===== config.mk =====
export PLATFORM = asap7
export DESIGN_NAME = mem_bus_arbiter
export DESIGN_NICKNAME = d
export VERILOG_FILES = /design/src/rtl/mem_bus_arbiter_pkg.sv /design/src/rtl/mem_bus_arbiter_latency_counter.sv /design/src/rtl/mem_bus_arbiter.sv
export SDC_FILE = /design/constraint.sdc
export NUM_CORES = 1
export LEC_CHECK = 0
export BUFFER_PORTS_ARGS = -buffer_cell BUFx3_ASAP7_75t_R
export CAP_MARGIN = 20
export CORE_MARGIN = 2
export CORE_UTILIZATION = 30
export CORNER = WC
export DETAILED_ROUTE_END_ITERATION = 8
export PLACE_DENSITY_LB_ADDON = 0.2
export SKIP_CTS_REPAIR_TIMING = 1
export SLEW_MARGIN = 5
export SYNTH_ARGS = -nofsm -noshare
export SYNTH_HDL_FRONTEND = slang
export SYNTH_SLANG_ARGS = --single-unit
export TNS_END_PERCENT = 10

===== constraint.sdc =====
# times in ps, capacitances in fF
create_clock -name clk -period 1465 [get_ports clk]
set_input_delay 73.25 -clock clk [delete_from_list [all_inputs] [get_ports clk]]
set_output_delay 73.25 -clock clk [all_outputs]
set_load 0.5 [all_outputs]

===== src/rtl/mem_bus_arbiter_pkg.sv =====
// Shared types and widths for the memory bus arbiter: state encoding and bus widths.
package mem_bus_arbiter_pkg;

    localparam int unsigned WORD_W  = 16;
    localparam int unsigned BLOCK_W = 64;

    typedef enum logic [2:0] {
        IDLE = 3'd0,
        D_WR = 3'd1,
        D_RD = 3'd2,
        I_RD = 3'd3,
        DMA  = 3'd4
    } arb_state_e;

    function automatic logic is_cpu_xfer(arb_state_e s);
        return (s == D_WR) || (s == D_RD) || (s == I_RD);
    endfunction

endpackage


===== src/rtl/mem_bus_arbiter_latency_counter.sv =====
// Loadable down-counter that holds at zero; o_last flags the final cycle of a fixed latency.
module arb_latency_counter #(
    parameter int unsigned CNT_W = 2
) (
    input  logic             clk,
    input  logic             reset,
    input  logic             i_load,
    input  logic [CNT_W-1:0] i_load_val,
    output logic             o_last
);

    logic [CNT_W-1:0] r_cnt;

    always_ff @(posedge clk or posedge reset) begin
        if (reset) begin
            r_cnt <= '0;
        end else if (i_load) begin
            r_cnt <= i_load_val;
        end else if (r_cnt != '0) begin
            r_cnt <= r_cnt - CNT_W'(1);
        end
    end

    assign o_last = (r_cnt == '0);

endmodule


===== src/rtl/mem_bus_arbiter.sv =====
// Arbitrates the single block-memory port between D-cache, I-cache and a BR/BG DMA master.
// Optional saturating grant/stall statistics are enabled with the ARB_STATS_EN macro.
module mem_bus_arbiter
    import mem_bus_arbiter_pkg::*;
#(
    parameter int unsigned MEM_LATENCY = 4,
    parameter int unsigned STARVE_MAX  = 3
) (
    input  logic               clk,
    input  logic               reset,
    input  logic               i_req,
    input  logic [WORD_W-1:0]  i_addr,
    output logic               i_done,
    output logic [BLOCK_W-1:0] i_rdata,
    input  logic               d_rd_req,
    input  logic               d_wr_req,
    input  logic [WORD_W-1:0]  d_addr,
    input  logic [BLOCK_W-1:0] d_wdata,
    output logic               d_done,
    output logic [BLOCK_W-1:0] d_rdata,
    input  logic               br,
    output logic               bg,
    input  logic               dma_readM,
    input  logic               dma_writeM,
    input  logic [WORD_W-1:0]  dma_address,
    input  logic [BLOCK_W-1:0] dma_wdata,
    output logic               mem_readM,
    output logic               mem_writeM,
    output logic [WORD_W-1:0]  mem_address,
    output logic [BLOCK_W-1:0] mem_wdata,
`ifdef ARB_STATS_EN
    output logic [WORD_W-1:0]  stat_dma_grants,
    output logic [WORD_W-1:0]  stat_cpu_grants,
    output logic [WORD_W-1:0]  stat_stall_cycles,
`endif
    input  logic [BLOCK_W-1:0] mem_rdata
);

    localparam int unsigned CNT_W = (MEM_LATENCY > 1) ? $clog2(MEM_LATENCY) : 1;
    localparam int unsigned SW    = (STARVE_MAX > 0) ? $clog2(STARVE_MAX + 1) : 1;

    arb_state_e         r_state;
    arb_state_e         w_state_next;
    logic               w_grant;
    logic               w_lat_last;
    logic [SW-1:0]      r_starve;
    logic               r_rd;
    logic               r_wr;
    logic               r_bg;
    logic [WORD_W-1:0]  r_addr;
    logic [BLOCK_W-1:0] r_wdata;
    logic [BLOCK_W-1:0] r_i_rdata;
    logic [BLOCK_W-1:0] r_d_rdata;

    assign w_grant = (r_state == IDLE) && (w_state_next != IDLE);

    arb_latency_counter #(
        .CNT_W (CNT_W)
    ) u_lat (
        .clk        (clk),
        .reset      (reset),
        .i_load     (w_grant),
        .i_load_val (CNT_W'(MEM_LATENCY - 1)),
        .o_last     (w_lat_last)
    );

    // State register
    always_ff @(posedge clk or posedge reset) begin
        if (reset) begin
            r_state <= IDLE;
        end else begin
            r_state <= w_state_next;
        end
    end

    // Next-state: starvation override, then fixed priority d_wr > d_rd > i > br
    always_comb begin
        w_state_next = r_state;
        unique case (r_state)
            IDLE: begin
                if (br && (r_starve == SW'(STARVE_MAX))) begin
                    w_state_next = DMA;
                end else if (d_wr_req) begin
                    w_state_next = D_WR;
                end else if (d_rd_req) begin
                    w_state_next = D_RD;
                end else if (i_req) begin
                    w_state_next = I_RD;
                end else if (br) begin
                    w_state_next = DMA;
                end
            end
            D_WR, D_RD, I_RD: begin
                if (w_lat_last) begin
                    w_state_next = IDLE;
                end
            end
            DMA: begin
                if (!br) begin
                    w_state_next = IDLE;
                end
            end
            default: w_state_next = IDLE;
        endcase
    end

    // Registered strobes, address/data launch, read capture and starvation count
    always_ff @(posedge clk or posedge reset) begin
        if (reset) begin
            r_rd      <= 1'b0;
            r_wr      <= 1'b0;
            r_bg      <= 1'b0;
            r_addr    <= '0;
            r_wdata   <= '0;
            r_i_rdata <= '0;
            r_d_rdata <= '0;
            r_starve  <= '0;
        end else begin
            r_rd <= (w_state_next == D_RD) || (w_state_next == I_RD);
            r_wr <= (w_state_next == D_WR);
            r_bg <= (w_state_next == DMA);

            if (w_grant) begin
                unique case (w_state_next)
                    D_WR: begin
                        r_addr  <= d_addr;
                        r_wdata <= d_wdata;
                    end
                    D_RD: begin
                        r_addr  <= d_addr;
                        r_wdata <= '0;
                    end
                    I_RD: begin
                        r_addr  <= i_addr;
                        r_wdata <= '0;
                    end
                    default: begin
                        r_addr  <= '0;
                        r_wdata <= '0;
                    end
                endcase
            end else if (w_state_next == IDLE) begin
                r_addr  <= '0;
                r_wdata <= '0;
            end

            if ((r_state == I_RD) && w_lat_last) begin
                r_i_rdata <= mem_rdata;
            end
            if ((r_state == D_RD) && w_lat_last) begin
                r_d_rdata <= mem_rdata;
            end

            if (!br || (w_grant && (w_state_next == DMA))) begin
                r_starve <= '0;
            end else if (w_grant && is_cpu_xfer(w_state_next)) begin
                r_starve <= r_starve + SW'(1);
            end
        end
    end

    // Output decode: done pulses on the last latency cycle, DMA passthrough while granted
    always_comb begin
        i_done      = 1'b0;
        d_done      = 1'b0;
        i_rdata     = r_i_rdata;
        d_rdata     = r_d_rdata;
        bg          = r_bg;
        mem_readM   = r_rd;
        mem_writeM  = r_wr;
        mem_address = r_addr;
        mem_wdata   = r_wdata;
        unique case (r_state)
            I_RD: begin
                if (w_lat_last) begin
                    i_done  = 1'b1;
                    i_rdata = mem_rdata;
                end
            end
            D_RD: begin
                if (w_lat_last) begin
                    d_done  = 1'b1;
                    d_rdata = mem_rdata;
                end
            end
            D_WR: begin
                d_done = w_lat_last;
            end
            DMA: begin
                mem_writeM  = dma_writeM;
                mem_readM   = dma_readM && !dma_writeM;
                mem_address = dma_address;
                mem_wdata   = dma_wdata;
            end
            default: ;
        endcase
    end

`ifdef ARB_STATS_EN
    logic [WORD_W-1:0] r_stat_dma;
    logic [WORD_W-1:0] r_stat_cpu;
    logic [WORD_W-1:0] r_stat_stall;

    // Saturating grant and DMA-stall counters
    always_ff @(posedge clk or posedge reset) begin
        if (reset) begin
            r_stat_dma   <= '0;
            r_stat_cpu   <= '0;
            r_stat_stall <= '0;
        end else begin
            if (w_grant && (w_state_next == DMA) && (r_stat_dma != '1)) begin
                r_stat_dma <= r_stat_dma + WORD_W'(1);
            end
            if (w_grant && is_cpu_xfer(w_state_next) && (r_stat_cpu != '1)) begin
                r_stat_cpu <= r_stat_cpu + WORD_W'(1);
            end
            if ((r_state == DMA) && (i_req || d_rd_req || d_wr_req) && (r_stat_stall != '1)) begin
                r_stat_stall <= r_stat_stall + WORD_W'(1);
            end
        end
    end

    assign stat_dma_grants   = r_stat_dma;
    assign stat_cpu_grants   = r_stat_cpu;
    assign stat_stall_cycles = r_stat_stall;
`endif

endmodule

==> impl_metrics.env <==
export IMPL_status="finished clean"
export IMPL_initialDrtViolationCount=233
export IMPL_via_count=13322
export IMPL_grt_pass1_wl_um=7310
export IMPL_grtUsageTotal_pct=7.54
export IMPL_ant_nets=0
export IMPL_fraction_of_the_mapped_netlist_area_in_simple_logic_gates_pct=14.7
export IMPL_critical_path_s_slowest_cell="DFFASRHQNx1_ASAP7_75t_R"
export IMPL_largest_family_of_logic_cells_by_synthesized_area="compound AO/OA/AOI/OAI gates"
export IMPL_pre_cts_slack_ps=673
export IMPL_place_detailed_instances=1881
export IMPL_arrival_ps=801
export IMPL_grt_max_degree=94
export IMPL_share_of_the_synthesized_area_in_compound_gates_ao_oa_aoi_oai_pct=29.6
export IMPL_critical_path_required_ps=1392
export IMPL_maximum_clock_frequency_mhz=1140
export IMPL_area_growth_syn_to_layout_pct=37.7
export IMPL_pwr_share_seq_pct=30.8
export IMPL_numCtsBuffers=15
export IMPL_grt_overflow_total=0
export IMPL_first_global_vias=11884
export IMPL_worstSetupStartpointType="register"
export IMPL_holdWs_ps=6.07
export IMPL_cap_viol_max_count=0
export IMPL_die_area_um2=766
export IMPL_drc=0
export IMPL_switching_power_mw=0.279
export IMPL_worstPathMaxFanout=93
export IMPL_netlist_top_cells_area="DFFASRHQNx1_ASAP7_75t_R (49%), OA21x2_ASAP7_75t_R (16%), NAND2x1_ASAP7_75t_R (6.8%)"
export IMPL_final_min_clock_period_ps=875
export IMPL_tritoncts="built"
export IMPL_cell_int_power_mw=0.590
export IMPL_wl_per_cell_um=2.48
export IMPL_core_rowCount=87
export IMPL_crit_path_end_kind="output pin"
export IMPL_period_utilization_pct=59.7
export IMPL_fin_setup_tns_ps=0
export IMPL_cts_max_path_buffers=3
export IMPL_placement_cell_area_um2=216
export IMPL_worst_setup_slack_for_register_to_register_paths_ps=659
export IMPL_finalSetupViolCount=0
export IMPL_sw_frac_of_total_pct=32.0
export IMPL_share_comb_of_total_power_pct=57.0
export IMPL_worst_slew_slack_as_a_fraction_of_its_limit_pct=14.8
export IMPL_synthDominantAreaCellType="DFFASRHQNx1_ASAP7_75t_R"
export IMPL_clock_latency_ps=119
export IMPL_ys_ff_latch=216
export IMPL_synth_top_cell_area_share_pct=48.7
export IMPL_synth_yosys_warnings=1
export IMPL_yosys_area_share_adder_pct=0
export IMPL_final_layout_size_suffix_gt1_share_pct=56.3
export IMPL_vdd_drop_max_mv=1.06
export IMPL_cpPeakStageDelay_ps=146
export IMPL_p_total_mw=0.871
export IMPL_die_height_um=27.7
export IMPL_finalCoreUtilization_pct=41.8
export IMPL_number_of_h_tree_branching_levels=1
export IMPL_synthXorXnorAreaFrac_pct=0.191
export IMPL_routed_wl_um=5050
export IMPL_antenna_cells_inserted=0
export IMPL_asyncSetResetFlopFracSynth_pct=100
export IMPL_cts_root_buf="BUFx8_ASAP7_75t_R"
export IMPL_path_class="reg2out"
export IMPL_drt_pass1_iter_count=3
export IMPL_synth_seq_area_share_pct=48.7
export IMPL_start_util_pct=30.3
export IMPL_finalHoldViolations=0
export IMPL_hold_path_depth=3
export IMPL_worst_slew_pin_slew_ps=273
export IMPL_skew_ps=13.2
export IMPL_synth_area_per_cell_um2=0.152
export IMPL_final_cell_area_um2=231
export IMPL_clkSlewWorstSetupHoldPaths_ps=28
export IMPL_die_w_um=27.7
export IMPL_final_worst_setup_slack_ps=590
export IMPL_power_density_nw_per_um2=3760
export IMPL_num_nets_final=2102
export IMPL_placeableCoreArea_um2=554
export IMPL_cp_most_frequent_cell="BUFx6f_ASAP7_75t_R"
export IMPL_total_leakage_power_nw=2550
export IMPL_synthDistinctLibCells=34
export IMPL_rr_worst_depth=6
export IMPL_globalplace_congestion=0.571
export IMPL_viasPerCell=6.55
export IMPL_summed_instance_area_of_the_synthesized_netlist_um2=168
export IMPL_clock_power_share_pct=12.2
export IMPL_crit_path_cell_trace="INVx1 > OR4x1 > BUFx6f > BUFx6f > NAND2x1 > OA21x2 > BUFx3"
export IMPL_port_buffer_count=460
export IMPL_rsz0062_at_grt="no"
export IMPL_min_path_type="in2reg"
export IMPL_dpl_hpwl_um=3870
export IMPL_cts_sinks=216
export IMPL_timing_final_max_slew_violations=0
export IMPL_post_synth_inst_count=1103
export IMPL_i_o_pins=461
export IMPL_instances_no_fill=2035
export IMPL_synth_flop_cell="DFFASRHQNx1_ASAP7_75t_R"
sequential cells by signal, indices dropped and copies added, names as in the netlist:
name and flops:
r_wdata 64, r_d_rdata 64, u_lat.r_cnt 2, r_i_rdata 64, r_addr 16, r_wr 1
r_state 2, r_starve 2, bg 1
layer usage:
metal  vias up  wire length, um  global-route usage, %
M7           -                0                      0
M6           0                0                      0
M5           2              558                   5.77
M4         348              513                   3.75
M3         809             2230                   13.4
M2        7121             1740                   14.7
M1        5042                -                      -
kinds of logic (layout without fill, tap and decap cells):
family | count (synthesis) | after routing
AO/OA/AOI/OAI | 448 | 448
XOR/XNOR | 2 | 2
buffers and inverters | 161 | 704
flip-flops | 216 | 216
other | 1 | 216
AND/OR/NAND/NOR | 275 | 275
worst max-delay path, delay by kind of cell (launching register included):
| family | cells | cell delay (ps) |
|---|---|---|
| flip-flops | 1 | 146 |
| AND/OR/NAND/NOR | 2 | 175 |
| buffers and inverters | 4 | 261 |
| AO/OA/AOI/OAI | 1 | 40 |
final timing paths:
kind,end,start
min in group asynchronous,r_d_rdata[2],reset
setup reg to reg,r_wdata[38],r_state[0]
hold reg to reg,u_lat.r_cnt[1],u_lat.r_cnt[0]
hold / removal,r_addr[5],d_addr[5]
max in group asynchronous,r_d_rdata[7],reset
setup / recovery,d_rdata[18],r_state[0]
cells in the mapped netlist, types with 5 or more instances:
library cell / number
OA21x2_ASAP7_75t_R: 259
AO21x1_ASAP7_75t_R: 85
BUFx2_ASAP7_75t_R: 70
OR2x2_ASAP7_75t_R: 7
NAND2x1_ASAP7_75t_R: 131
OR3x1_ASAP7_75t_R: 5
NOR2x1_ASAP7_75t_R: 21
BUFx12f_ASAP7_75t_R: 7
AOI21x1_ASAP7_75t_R: 17
AO22x2_ASAP7_75t_R: 61
INVx1_ASAP7_75t_R: 73
DFFASRHQNx1_ASAP7_75t_R: 216
AND3x1_ASAP7_75t_R: 20
AND2x2_ASAP7_75t_R: 66
AND4x1_ASAP7_75t_R: 18
OA31x2_ASAP7_75t_R: 16
power by group through the flow:
| stage | Combinational (mW) | Sequential (mW) | Clock, mW |
|---|---|---|---|
| floorplan | 0.340 | 0.269 | 0 |
| global placement | 0.496 | 0.272 | 0 |
| detailed placement | 0.497 | 0.272 | 0 |
| CTS | 0.499 | 0.269 | 0.109 |
| global route | 0.526 | 0.272 | 0.113 |
| finish | 0.496 | 0.269 | 0.106 |
area by class of cell:
class | count | area (um2)
clock inverters | 2 | 0.408
repair buffers | 605 | 51.2
flip-flops and latches | 216 | 81.9
clock buffers | 22 | 5.22
fillers | 2763 | 323
multi-input cells | 725 | 74.8
well taps | 174 | 5.07
inverters | 75 | 3.37
tie cells | 216 | 9.45
placed cells by master, fill, tap and decap left out, types with 2 or more instances in the layout:
| cell type | netlist | layout |
|---|---|---|
| XOR2x2_ASAP7_75t_R | 2 | 2 |
| NAND2x1_ASAP7_75t_R | 131 | 131 |
| NOR2x1_ASAP7_75t_R | 21 | 21 |
| BUFx6f_ASAP7_75t_R | 4 | 4 |
| AND4x1_ASAP7_75t_R | 18 | 18 |
| NAND3x1_ASAP7_75t_R | 2 | 2 |
| TIEHIx1_ASAP7_75t_R | 1 | 216 |
| AOI21x1_ASAP7_75t_R | 17 | 17 |
| BUFx8_ASAP7_75t_R | 0 | 5 |
| OA31x2_ASAP7_75t_R | 16 | 16 |
| AND3x1_ASAP7_75t_R | 20 | 20 |
| INVx4_ASAP7_75t_R | 0 | 2 |
| BUFx2_ASAP7_75t_R | 70 | 141 |
| AO21x1_ASAP7_75t_R | 85 | 85 |
| AND2x2_ASAP7_75t_R | 66 | 66 |
| AO22x1_ASAP7_75t_R | 4 | 4 |
| BUFx5_ASAP7_75t_R | 0 | 3 |
| BUFx3_ASAP7_75t_R | 4 | 461 |
| DFFASRHQNx1_ASAP7_75t_R | 216 | 216 |
| OR3x1_ASAP7_75t_R | 5 | 5 |
| BUFx16f_ASAP7_75t_R | 0 | 12 |
| OAI22x1_ASAP7_75t_R | 2 | 2 |
| OA21x2_ASAP7_75t_R | 259 | 259 |
| AO22x2_ASAP7_75t_R | 61 | 61 |
| OR4x1_ASAP7_75t_R | 2 | 2 |
| INVx1_ASAP7_75t_R | 73 | 72 |
| OR2x2_ASAP7_75t_R | 7 | 7 |
No activity file was read; power rests on OpenSTA's default activity.
